===== src/rtl/mem_bus_pkg.sv =====
// Shared definitions for the memory bus arbiter: default address width,
// arbiter state encoding and requester port indices.
package mem_bus_pkg;

  localparam int unsigned AW_DEF = 16;

  typedef enum logic [1:0] {
    ARB_IDLE = 2'd0,
    ARB_RD   = 2'd1,
    ARB_WR   = 2'd2
  } arb_state_e;

  localparam logic PORT_CPU = 1'b0;
  localparam logic PORT_DMA = 1'b1;

endpackage


===== src/rtl/mem_arb_pick.sv =====
// Combinational winner select between the cpu (port 0) and loader (port 1).
// Build option MEM_ARB_RR_EN: ties go to the port that was not served last;
// otherwise ties always go to the cpu. Non-tie selection is the same in both.
module mem_arb_pick
  import mem_bus_pkg::*;
(
  input  logic [1:0] req,
  input  logic       last,
  output logic       win
);

`ifdef MEM_ARB_RR_EN
  logic tie_win;
  assign tie_win = ~last;
`else
  logic tie_win;
  logic unused_last;
  assign tie_win     = PORT_CPU;
  assign unused_last = last;
`endif

  // Single requester wins outright; a tie is resolved by the selected mode.
  always_comb begin
    win = PORT_CPU;
    if (req == 2'b10) begin
      win = PORT_DMA;
    end else if (req == 2'b11) begin
      win = tie_win;
    end
  end

endmodule


===== src/rtl/mem_bus_arbiter.sv =====
// Two-port arbiter for the single 32-bit memory port (port 0 = cpu,
// port 1 = loader/DMA). Each transaction is atomic: the grant is held until
// read data returns, the read times out, or the one-cycle write commits.
// Build option MEM_ARB_RR_EN selects round-robin tie breaking (see mem_arb_pick).
module mem_bus_arbiter
  import mem_bus_pkg::*;
#(
  parameter int unsigned AW         = AW_DEF,
  parameter int unsigned RD_TIMEOUT = 255
) (
  input  logic          clk,
  input  logic          rst_n,
  input  logic [1:0]    req_rd,
  input  logic [1:0]    req_wr,
  input  logic [2*AW-1:0] req_addr,
  input  logic [63:0]   req_wr_data,
  output logic [1:0]    rd_valid,
  output logic [1:0]    wr_done,
  output logic [31:0]   rd_data,
  output logic          mem_rd_en,
  output logic          mem_wr_en,
  output logic [AW-1:0] mem_addr,
  output logic [31:0]   mem_wr_data,
  input  logic [31:0]   mem_rd_data,
  input  logic          mem_rd_valid,
  output logic          bus_err
);

  // A zero timeout disables the watchdog; keep the counter at least 1 bit wide.
  localparam int unsigned CntW = (RD_TIMEOUT > 0) ? $clog2(RD_TIMEOUT + 1) : 1;
  localparam logic [CntW-1:0] CntMax = CntW'(RD_TIMEOUT);
  localparam logic ToEn = (RD_TIMEOUT != 0);

  arb_state_e      state_q, state_d;
  logic            gnt_q, gnt_d;
  logic            last_q, last_d;
  logic [CntW-1:0] cnt_q, cnt_d;

  logic [1:0]    req;
  logic          win;
  logic          timed_out;
  logic [AW-1:0] gnt_addr;
  logic [31:0]   gnt_wdata;

  assign req       = req_rd | req_wr;
  assign timed_out = ToEn && (cnt_q == CntMax);
  assign gnt_addr  = (gnt_q == PORT_DMA) ? req_addr[2*AW-1:AW] : req_addr[AW-1:0];
  assign gnt_wdata = (gnt_q == PORT_DMA) ? req_wr_data[63:32] : req_wr_data[31:0];

  mem_arb_pick u_pick (
    .req  (req),
    .last (last_q),
    .win  (win)
  );

  // State, grant, last-served and timeout counter registers.
  always_ff @(posedge clk or negedge rst_n) begin
    if (!rst_n) begin
      state_q <= ARB_IDLE;
      gnt_q   <= 1'b0;
      last_q  <= 1'b1;
      cnt_q   <= '0;
    end else begin
      state_q <= state_d;
      gnt_q   <= gnt_d;
      last_q  <= last_d;
      cnt_q   <= cnt_d;
    end
  end

  // Next-state logic and all outputs; memory side is driven from the grant.
  always_comb begin
    state_d     = state_q;
    gnt_d       = gnt_q;
    last_d      = last_q;
    cnt_d       = cnt_q;
    rd_valid    = 2'b00;
    wr_done     = 2'b00;
    rd_data     = 32'h0;
    mem_rd_en   = 1'b0;
    mem_wr_en   = 1'b0;
    mem_addr    = '1;
    mem_wr_data = 32'h0;
    bus_err     = 1'b0;

    unique case (state_q)
      ARB_IDLE: begin
        if (|req) begin
          gnt_d = win;
          cnt_d = '0;
          if (req_wr[win]) begin
            state_d = ARB_WR;
            // Read and write together is a protocol violation; the write wins.
            bus_err = req_rd[win];
          end else begin
            state_d = ARB_RD;
          end
        end
      end
      ARB_RD: begin
        mem_rd_en = 1'b1;
        mem_addr  = gnt_addr;
        cnt_d     = cnt_q + CntW'(1);
        if (mem_rd_valid) begin
          rd_valid[gnt_q] = 1'b1;
          rd_data         = mem_rd_data;
          last_d          = gnt_q;
          state_d         = ARB_IDLE;
        end else if (timed_out) begin
          // Release the requester with zero data rather than hang the bus.
          rd_valid[gnt_q] = 1'b1;
          bus_err         = 1'b1;
          last_d          = gnt_q;
          state_d         = ARB_IDLE;
        end
      end
      ARB_WR: begin
        mem_wr_en      = 1'b1;
        mem_addr       = gnt_addr;
        mem_wr_data    = gnt_wdata;
        wr_done[gnt_q] = 1'b1;
        last_d         = gnt_q;
        state_d        = ARB_IDLE;
      end
      default: begin
        state_d = ARB_IDLE;
      end
    endcase
  end

endmodule


===== config.mk =====
export PLATFORM = asap7
export DESIGN_NAME = mem_bus_arbiter
export DESIGN_NICKNAME = d
export VERILOG_FILES = /design/src/rtl/mem_bus_pkg.sv /design/src/rtl/mem_arb_pick.sv /design/src/rtl/mem_bus_arbiter.sv
export SDC_FILE = /design/constraint.sdc
export NUM_CORES = 1
export LEC_CHECK = 0
export ABC_AREA = 1
export BUFFER_PORTS_ARGS = -buffer_cell BUFx2_ASAP7_75t_R
export CORE_UTILIZATION = 39
export CORNER = WC
export CTS_BUF_LIST = BUFx8_ASAP7_75t_R
export DETAILED_ROUTE_END_ITERATION = 7
export HOLD_SLACK_MARGIN = 15.0
export PLACE_DENSITY = 0.86
export REMOVE_ABC_BUFFERS = 1
export SLEW_MARGIN = 40
export SYNTH_ARGS = -nofsm -noshare
export SYNTH_HDL_FRONTEND = slang
export SYNTH_SLANG_ARGS = --single-unit

===== constraint.sdc =====
# times in ps, capacitances in fF
create_clock -name clk -period 680 [get_ports clk]
set_input_delay 136 -clock clk [delete_from_list [all_inputs] [get_ports clk]]
set_output_delay 136 -clock clk [all_outputs]
set_load 5 [all_outputs]

# Word level (Yosys, flattened, before mapping)
# Cells that the tools add are included.
# classes
order_cmp,3
bitwise,1
reduce_logical,8
eq_ne,6
n_mux,31
n_addsub,1
# ops
operator,count
$mux 32,4
$mux 16,2
$mux 2,8
$pmux 8 s2,1
$mux 1,12
$add 8x1->8 const B,1
$eq 8x8->1 const B,1
$mux 8,1
$reduce_and 2->1,3
$eq 2x2->1 const B,2
$lt 1x2->1 const B,2
$pmux 2 s2,1
$reduce_or 2->1,2
$ne 3x3->1 const B,1
$eq 2x1->1 const B,1
$logic_not 2->1,1
$ne 2x2->1 const B,1
$or 2x2->2,1
$pmux 1 s2,1
$reduce_bool 2->1,1
$demux 1 s1,1
$ge 1x1->1 const B,1
$logic_and 1x1->1,1
# word_totals
inputBits,135
word_cells,53
out_inout_bits,87
reg_bits,11

# Logic depth before layout (Yosys ltp)
# Gate-level depths: netlist of the first run.
# logic_depth
depth_word,8
ltp_mapped,6
depth_no_buf,6

# Cells and area by module
# A second synthesis of the first run with hierarchy kept.
# unflattened
hier_cells,209
area_unflattened_um2,24.990
# by_module_without_submodules
module,seq_area_each_um2,instances,area_per_inst_um2,cells_per_inst
mem_bus_arbiter,4.549,1,24.786,207
mem_arb_pick,0.000,1,0.204,2

# Least setup slack after synthesis of the first run
# Ideal clock, no wire load.
# synth_path
path_kind,reg-to-output
startpoint,reg state_q[0]
endpoint,out bus_err
path_buffers,1
t_arrival_ps,323.8
t_required_ps,544.0
path_stages_with_launch,6
slack_ps,220.2
cell_sequence,DFFASRHQNx1 > INVx3 > NAND2x1 > BUFx2 > OR3x1 > OAI21x1
# synth_between
elab_chain_cells,2
elab_cells_between_ends,3
classes_between,eq/ne: 1; mux: 1; reduce/logical: 1
# synth_rtl
item,line,text
"start, declared",mem_bus_arbiter.sv:34,"arb_state_e state_q, state_d;"
"start signal, assigned",mem_bus_arbiter.sv:64,state_q <= state_d;
$eq 2x1->1 or $logic_not 2->1 (tied branches),mem_bus_arbiter.sv:86,unique case (state_q)
$pmux 1 s2 *,mem_bus_arbiter.sv:86,
"end, declared",mem_bus_arbiter.sv:26,output logic bus_err
# Mark *: on every way between the ends. The rest lies on a longest branch, timed or not.

# Worst setup path after layout of the first run
# layout_path
startpoint,reg state_q[1]
endpoint,out mem_wr_data[31]
# layout_between
elab_chain_cells,2
# layout_rtl
item,line,text
$eq 2x2->1,mem_bus_arbiter.sv:86,
$mux 32,mem_bus_arbiter.sv:86,
"end, declared",mem_bus_arbiter.sv:23,"output logic [31:0] mem_wr_data,"
# No other way between the ends.

==> results of run 1 <==
[per-layer routing]
| metal | up-vias | share of wire (%) | track usage [%] |
|---|---|---|---|
| M1 | 1145 | - | - |
| M2 | 1484 | 28 | 22.9 |
| M3 | 334 | 42 | 22.4 |
| M4 | 151 | 16 | 7.16 |
| M5 | 0 | 13 | 9.17 |
| M6 | 0 | 0 | 0 |
| M7 | - | 0 | 0 |
[layout by cell type, fill, tap and decap left out, drive strengths merged]
cell / count
OA21: 4
AOI21: 4
BUF: 229
AO22: 32
AND2: 51
TIEHI: 11
INV: 19
OAI21: 10
OR3: 2
NOR2: 13
AO21: 3
AND3: 3
DFFASRHQN: 11
NAND2: 14
NAND3: 3
AO221: 16
[kinds of logic after synthesis]
| group | count (synthesis) |
|---|---|
| AOI/OAI and AO/OA | 69 |
| buffers and inverters | 33 |
| DFF | 11 |
| other | 1 |
| and+or+nand+nor | 86 |
[sequential cells by signal, indices dropped and copies added (netlist names)]
register and flops:
cnt_q 8, state_q 2, gnt_q 1
[final timing paths]
path	to	slack [ps]	depth (start not counted)
worst max register to register	cnt_q[4]$_DFFE_PN0P_	328	6
min in group clk	state_q[0]$_DFFE_PN0P_	95	2
worst max-delay path	mem_wr_data[31]	53	5
max in group asynchronous	cnt_q[0]$_DFFE_PN0P_	582	1
worst min register to register	cnt_q[3]$_DFFE_PN0P_	108	3
worst min-delay path	cnt_q[2]$_DFFE_PN0P_	79	1
[critical path, delay by kind of cell, from the launching register on]
family                 cells  cell delay (ps)
AOI/OAI and AO/OA          1               68
buffers and inverters      2               72
DFF                        1              118
and+or+nand+nor            2              162
[layout make-up]
| type | instances | area, um2 | area share [%] |
|---|---|---|---|
| flip-flops and latches | 11 | 4.17 | 10.1 |
| clock buffers | 3 | 0.525 | 1.27 |
| tie cells | 11 | 0.481 | 1.16 |
| repair buffers | 226 | 16.5 | 39.9 |
| inverters | 18 | 0.846 | 2.04 |
| clock inverters | 1 | 0.0437 | 0.106 |
| well taps | 56 | 1.63 | 3.95 |
| multi-input cells | 155 | 17.2 | 41.5 |
[power by group]
| group | switching, mW | total (mW) | internal (mW) | leakage [nW] |
|---|---|---|---|---|
| combinational | 0.0891 | 0.151 | 0.0610 | 536 |
| sequential | 0.00485 | 0.0191 | 0.0142 | 21.7 |
| clock | 0.00531 | 0.0172 | 0.0119 | 10.3 |
[through the flow]
stage	util [%]	power, mW
floorplan	-	0.122
global placement	69.6	0.168
detailed placement	69.9	0.170
CTS	70.9	0.187
global route	70.9	0.193
finish	70.9	0.187
==> results.py, run 1 <==
metrics = {
    "final_layout": {
        "fillCellCount": 350,
        "stdcell_count": 481,
        "n_antenna_cell": 0,
        "drive_above_1_share_pct": 75.1,
        "syn2layout_area_growth_pct": 75.2,
        "fin_area_um2": 41.4,
        "nets": 561,
    },
    "clock_tree": {
        "cts_sinks": 11,
        "cts_setup_buffers": 0,
        "cts_hold_buf": 0,
        "cts_buffers": 3,
        "path_clk_slew_ps": 17,
        "cts_root_buffer": "BUFx8",
        "clk_path_buf_depth": 2,
        "tritoncts": "built",
        "h-tree-depth": 1,
        "clkLatencyLatePin_ps": 60,
        "cts_resized": 0,
    },
    "synthesis": {
        "synth_xor_area_share_pct": 0,
        "synth_cells": 200,
        "syn_area_um2": 23.6,
        "synth-main-ff-cell": "DFFASRHQNx1",
        "async_flop_share_pct": 100,
        "syn_avg_cell_area_um2": 0.118,
        "yosys_register_bits": 11,
        "yosys.area_share.adder_pct": 0,
        "synthTopCellsByArea": "AND2x2, AO22x2, DFFASRHQNx1",
        "synth_top_cell_by_area": "AND2x2",
        "yosysSeqAreaShare_pct": 17.7,
        "yosysUniqueCellTypes": 24,
        "synth_comb_area_leader": "compound AO/OA/AOI/OAI gates",
        "synth.most_common_cell": "AND2x2",
        "ys.warnings.count": 1,
        "synth_top_area_share_pct": 18.9,
        "synth-simple-area-share_pct": 33.5,
        "synth_common_cells": "AND2x2, AO22x2, AO221x1",
        "synth_compound_area_share_pct": 39.2,
    },
    "sta": {
        "slew_viol_final": 0,
        "setup_slack_ps": 52.7,
        "maxClockFrequency_mhz": 1590,
        "fin_setup_tns_ps": 0,
        "setup_viol_count_final": 0,
        "slew_headroom_pct": 49.2,
        "period_needed_ps": 627,
        "fin_skew_ps": 1.28,
        "tightest_slew_ps": 162,
        "hold-worst-slack_ps": 79.3,
        "hold_viol": 0,
        "rsz0062_at_grt": "no",
        "fin_crit_sh_pct": 92.2,
    },
    "power_and_ir_drop": {
        "irDropWorstVdd_v": 0.00107,
        "powerDensity_nw_per_um2": 4520,
        "power.leakage_nw": 568,
    },
    "place": {
        "post-place-ws_ps": 125,
        "dp_hpwl_um": 910,
        "io_buffers": 221,
        "postPlaceCellArea_um2": 40.8,
        "routabilityCongestion": 0.593,
        "dp.cells": 477,
    },
    "floorplanning": {
        "pin_count": 222,
        "die_w_um": 9.78,
        "core_area_um2": 58.4,
        "initial_core_util_pct": 40.5,
        "fp.dieArea_um2": 95.7,
        "rows": 28,
        "die_h_um": 9.78,
    },
    "critical_path": {
        "rr_startpoint": "state_q[0]$_DFFE_PN0P_",
        "slowest_stage": "DFFASRHQNx1",
        "path_cells": "INVx2, NAND2x2, NOR2x2, AO22x1, BUFx2",
        "slowest_delay_ps": 118,
        "cp.arrival_ps": 491,
        "crit_type": "flip-flop to output pin",
        "worstSetupStartpoint": "state_q[1]$_DFFE_PN0P_",
        "worstSetupStartpointType": "flip-flop",
        "required_ps": 544,
        "cp_max_fo": 33,
        "worst_setup_path_end_kind": "output pin",
    },
    "drt": {
        "drc": 0,
        "drt-m2-wl_um": 288,
        "routedWlPerCell_um": 2.12,
        "drt_wl_total_um": 1020,
        "dr_wl_m4_um": 168,
        "m3WireLength_um": 427,
        "vias_per_cell": 6.47,
        "drtPass1Iterations": 5,
        "drt-initial-drc-count": 91,
        "vias": 3114,
        "ant_nets": 0,
    },
    "global_routing": {
        "grt_start_max_net_pins": 34,
        "gr-usage-all-layers_pct": 12.4,
        "overflow": 0,
        "grt_pass1_vias": 2862,
        "grt_pass1_wl_um": 1500,
    },
    "run_status": {
        "outcome": "finished clean",
    },
    "job": {
        "drv_cap": 0,
    },
    "hold_path": {
        "min_path_type": "primary input to async pin",
    },
}
(Power assumes the default switching activity.)
==> run 2: changes to the inputs <==
Settings changed: CORE_ASPECT_RATIO set to 1.2, CORE_UTILIZATION 39 to 33, GPL_TIMING_DRIVEN set to 0, PLACE_DENSITY 0.86 to 0.77.
Clock period 680 ps to 550 ps, I/O delays scaled along.
==> results.py, run 2 (same netlist as run 1, synthesis figures left out) <==
metrics = {
    "critical_path": {
        "crit_type": "flip-flop to output pin",
        "worstSetupStartpointType": "flip-flop",
        "cp_num_buf_inv": 5,
        "crit_top_cell": "BUFx3",
        "cp.arrival_ps": 427,
        "slowest_delay_ps": 121,
        "worstSetupStartpoint": "state_q[0]$_DFFE_PN0P_",
        "required_ps": 440,
        "critPathTopFamily": "buffers and inverters",
        "cp_max_fo": 9,
        "worst_setup_path_end_kind": "output pin",
        "slowest_stage": "DFFASRHQNx1",
        "path_cells": "INVx3, AND3x1, BUFx3, BUFx6f, BUFx4f, AND2x2, BUFx3",
        "rr_startpoint": "state_q[1]$_DFFE_PN0P_",
    },
    "final_layout": {
        "largest_reg_flops": 8,
        "largest_register": "cnt_q",
        "fillCellCount": 381,
        "syn2layout_area_growth_pct": 87.0,
        "seq_area_um2": 4.17,
        "fin_area_um2": 44.2,
        "biggestRegsByFlops": "cnt_q: 8 flops, state_q: 2 flops, gnt_q: 1 flops",
        "multi_input_area_um2": 17.9,
        "nets": 581,
        "final_cell_mix": "BUFx2, AND2x2, AO22x2",
        "drive_above_1_share_pct": 76.0,
        "stdcell_count": 513,
        "n_antenna_cell": 0,
        "layout_commonest_cell": "BUFx2",
    },
    "place": {
        "post-place-ws_ps": 8.87,
        "routabilityCongestion": 0.591,
        "dp_hpwl_um": 883,
        "io_buffers": 221,
        "postPlaceCellArea_um2": 41.6,
        "dp.cells": 493,
    },
    "floorplanning": {
        "die_h_um": 11.3,
        "initial_core_util_pct": 33.6,
        "rows": 34,
        "fp.dieArea_um2": 110,
        "pin_count": 222,
        "core_area_um2": 70.4,
        "die_w_um": 9.72,
    },
    "global_routing": {
        "gr-usage-all-layers_pct": 11.4,
        "grt_start_max_net_pins": 22,
        "grt_pass1_vias": 2952,
        "overflow": 0,
        "grt_pass1_wl_um": 1580,
    },
    "clock_tree": {
        "h-tree-depth": 1,
        "cts_root_buffer": "BUFx8",
        "cts_sinks": 11,
        "path_clk_slew_ps": 17,
        "clk_path_buf_depth": 2,
        "cts_hold_buf": 0,
        "clkLatencyLatePin_ps": 60,
        "cts_buffers": 3,
        "tritoncts": "built",
    },
    "sta": {
        "rsz0062_at_grt": "no",
        "maxClockFrequency_mhz": 1860,
        "hold-worst-slack_ps": 53.3,
        "tightest_slew_ps": 125,
        "setup_slack_ps": 12.7,
        "period_needed_ps": 537,
        "slew_headroom_pct": 61.0,
        "slew_viol_final": 0,
        "fin_skew_ps": 1.58,
        "fin_crit_sh_pct": 97.7,
        "hold_viol": 0,
        "setup_viol_count_final": 0,
    },
    "job": {
        "drv_cap": 0,
    },
    "drt": {
        "drtPass1Iterations": 3,
        "routedWlPerCell_um": 2.07,
        "vias": 3170,
        "vias_per_cell": 6.18,
        "drt-initial-drc-count": 65,
        "drt_wl_total_um": 1060,
        "ant_nets": 0,
        "drc": 0,
    },
    "hold_path": {
        "min_path_type": "primary input to async pin",
    },
    "power_and_ir_drop": {
        "irDropWorstVdd_v": 0.00170,
        "finalPower_mw": 0.252,
        "powerDensity_nw_per_um2": 5700,
        "power.leakage_nw": 628,
    },
    "run_status": {
        "outcome": "finished clean",
    },
}
## run 2: cell types whose count changed in the layout (fill, tap and decap cells not counted), moves of 2 or more
cell and delta:
BUFx2 -7, BUFx3 +15, BUFx4f +2, BUFx6f +4
NOR2x2 +4
## run 2: routing by layer
layer	track usage [%]	routed length [um]	share of wire (%)
M7	0	0	0
M4	5.93	178	17
M6	0	0	0
M3	20.8	435	41
M5	6.78	112	11
M2	23.1	337	32
## run 2: report_power, final
group	internal, mW	switching [mW]	total, mW	leakage [nW]
combinational	0.0857	0.123	0.209	596
sequential	0.0175	0.00397	0.0215	21.7
clock	0.0147	0.00683	0.0215	10.3
total	0.118	0.133	0.252	628
## run 2: layout make-up
type	instances	area share, %
clock inverter	1	0.0990
clock buffer	3	1.19
multi-input combinational	161	40.6
tie	11	1.09
timing repair buffer	240	41.0
inverter	18	2.08
sequential	11	9.44
tap	68	4.49
## run 2: what timing repair did
action / 4_1_cts / 5_1_grt
setup buffers: 7 / 3
gates cloned: 5 / 1
resized for setup: 16 / 2
endpoints found under the hold margin: 0 / 0
setup endpoints to repair: 34 / 40
pin swaps: 4 / 3
## run 2: worst paths after layout
kind | end | slack, ps | cells past startpoint
min | cnt_q[6]$_DFFE_PN0P_ | 53 | 1
min in group clk | state_q[0]$_DFFE_PN0P_ | 69 | 2
max in group asynchronous | cnt_q[5]$_DFFE_PN0P_ | 478 | 1
max reg2reg | cnt_q[3]$_DFFE_PN0P_ | 159 | 7
max | rd_data[6] | 13 | 7
min reg2reg | cnt_q[3]$_DFFE_PN0P_ | 111 | 3
## run 2: stage by stage
step	TNS [ps]	util, %
floorplan	-888	-
global placement	-4823	57.9
detailed placement	0	59.1
CTS	0	62.3
global route	0	62.8
finish	0	62.8
## run 2: worst register-to-register path, stage by stage (launching register included)
cell and delay, ps:
DFFASRHQNx1 114, BUFx3 46, NAND2x1 49, BUFx3 56
INVx2 33, AND2x2 45, OAI21x1 21, NAND2x1 19
==> run 3: changes to the inputs <==
Settings changed: CORE_UTILIZATION 33 to 36, PLACE_DENSITY 0.77 to 0.8, RECOVER_POWER set to 25.
Clock period 550 ps to 520 ps, I/O delays scaled along.
==> results.py, run 3 (same netlist as run 1, synthesis figures left out) <==
metrics = {
    "run_status": {
        "outcome": "finished clean",
    },
    "global_routing": {
        "grt_pass1_wl_um": 1540,
        "gr-usage-all-layers_pct": 11.9,
        "overflow": 0,
        "grt_pass1_vias": 3055,
        "grt_start_max_net_pins": 20,
    },
    "drt": {
        "drc": 0,
        "ant_nets": 0,
        "drtPass1Iterations": 4,
        "vias_per_cell": 6.16,
        "drt-initial-drc-count": 73,
        "vias": 3190,
        "routedWlPerCell_um": 2.14,
        "drt_wl_total_um": 1110,
    },
    "final_layout": {
        "nets": 590,
        "syn2layout_area_growth_pct": 95.2,
        "final_cell_mix": "BUFx2, AND2x2, AO22x2",
        "biggestRegsByFlops": "cnt_q: 8 flops, state_q: 2 flops, gnt_q: 1 flops",
        "stdcell_count": 518,
        "fillCellCount": 340,
        "drive_above_1_share_pct": 77.3,
        "n_antenna_cell": 0,
        "layout_commonest_cell": "BUFx2",
        "largest_reg_flops": 8,
        "fin_area_um2": 46.1,
        "largest_register": "cnt_q",
    },
    "sta": {
        "rsz0062_at_grt": "yes",
        "hold_viol": 0,
        "period_needed_ps": 514,
        "setup_viol_count_final": 0,
        "fin_skew_ps": 1.32,
        "setup_slack_ps": 5.63,
        "maxClockFrequency_mhz": 1940,
        "tightest_slew_ps": 124,
        "fin_setup_tns_ps": 0,
        "fin_crit_sh_pct": 98.9,
        "slew_headroom_pct": 61.2,
        "slew_viol_final": 0,
    },
    "power_and_ir_drop": {
        "powerDensity_nw_per_um2": 6220,
        "irDropWorstVdd_v": 0.00160,
        "power.leakage_nw": 711,
    },
    "floorplanning": {
        "pin_count": 222,
        "core_area_um2": 63.5,
        "die_w_um": 9.39,
        "fp.dieArea_um2": 102,
        "initial_core_util_pct": 37.2,
        "die_h_um": 10.9,
        "rows": 32,
    },
    "critical_path": {
        "path_cells": "NAND2x2, NOR2x2, BUFx6f, AO22x2, BUFx6f",
        "crit_top_cell": "BUFx6f",
        "required_ps": 416,
        "worst_setup_path_end_kind": "output pin",
        "reg2reg_to": "cnt_q[4]$_DFFE_PN0P_",
        "rr_startpoint": "state_q[0]$_DFFE_PN0P_",
        "slowest_delay_ps": 121,
        "r2r_cells": 8,
        "critPathTopFamily": "flip-flops",
        "cp_num_buf_inv": 2,
        "crit_type": "flip-flop to output pin",
        "worstSetupStartpointType": "flip-flop",
        "cp.arrival_ps": 410,
        "cp_max_fo": 6,
        "slowest_stage": "DFFASRHQNx1",
        "r2r_setup_slack_ps": 120,
    },
    "place": {
        "dp.cells": 490,
        "io_buffers": 221,
        "dp_hpwl_um": 875,
        "routabilityCongestion": 0.584,
        "postPlaceCellArea_um2": 41.5,
        "post-place-ws_ps": -6.83,
    },
    "clock_tree": {
        "clkLatencyLatePin_ps": 61,
        "h-tree-depth": 1,
        "cts_sinks": 11,
        "tritoncts": "built",
        "cts_buffers": 3,
        "clk_path_buf_depth": 2,
        "cts_root_buffer": "BUFx8",
        "path_clk_slew_ps": 17,
    },
    "job": {
        "drv_cap": 0,
    },
    "hold_path": {
        "min_path_type": "primary input to async pin",
    },
}
## run 3: cell count changes in the layout (fill, tap and decap cells not counted), sizes merged
| cell | before | now |
|---|---|---|
| BUF | 243 | 255 |
| NOR2 | 18 | 15 |
## run 3: final cells by class
type / instances / area [um2] / area share [%]
Sequential cell: 11 / 4.17 / 9.04
Clock buffer: 3 / 0.525 / 1.14
Tie cell: 11 / 0.481 / 1.04
Multi-Input combinational cell: 158 / 17.7 / 38.5
Timing Repair Buffer: 252 / 20.4 / 44.3
Tap cell: 64 / 1.87 / 4.05
Inverter: 18 / 0.860 / 1.87
Clock inverter: 1 / 0.0437 / 0.0948
## run 3: power by group
group          internal (mW)  leakage [nW]  switching (mW)  total, mW
clock network         0.0156          10.3         0.00731     0.0229
registers             0.0186          21.7         0.00471     0.0233
logic                  0.109           679           0.131      0.241
## run 3: metal layers
layer  routed length, um  up-vias  GRT usage (%)  part of all wire (%)
M4                   203      116           7.77                    18
M6                     0        0              0                     0
M3                   465      328           20.5                    42
M5                   114        0           8.52                    10
M1                     -     1206              -                     -
M2                   324     1540           22.7                    29
M7                     0        -              0                     0
## run 3: worst max path at each step
stage	from	to	slack (ps)	depth (start not counted)
global route	state_q[0]$_DFFE_PN0P_	mem_wr_data[14]	-5	5
floorplan	gnt_q$_DFFE_PN0P_	mem_wr_data[27]	-61	3
CTS	state_q[0]$_DFFE_PN0P_	rd_data[27]	1	6
finish	state_q[0]$_DFFE_PN0P_	mem_wr_data[12]	6	5
global placement	gnt_q$_DFFE_PN0P_	mem_wr_data[31]	-149	4
detailed placement	state_q[1]$_DFFE_PN0P_	mem_wr_data[9]	-7	5
## run 3: through the flow
stage                     power, mW  utilization (%)  hold slack, ps
final                         0.287             72.7            47.3
after global routing          0.296             72.7            45.9
after floorplan               0.160                -            75.8
after global placement        0.220             64.1             104
after detailed placement      0.227             65.5             108
after CTS                     0.264             69.1            47.1
## run 3: what timing repair did
item | in CTS | in global routing
cloned | 3 | 1
gates resized for setup | 4 | 76
endpoints found under the setup margin | 53 | 62
hold buffers | 0 | 0
pin swaps | 5 | 18
setup buffers | 15 | 5
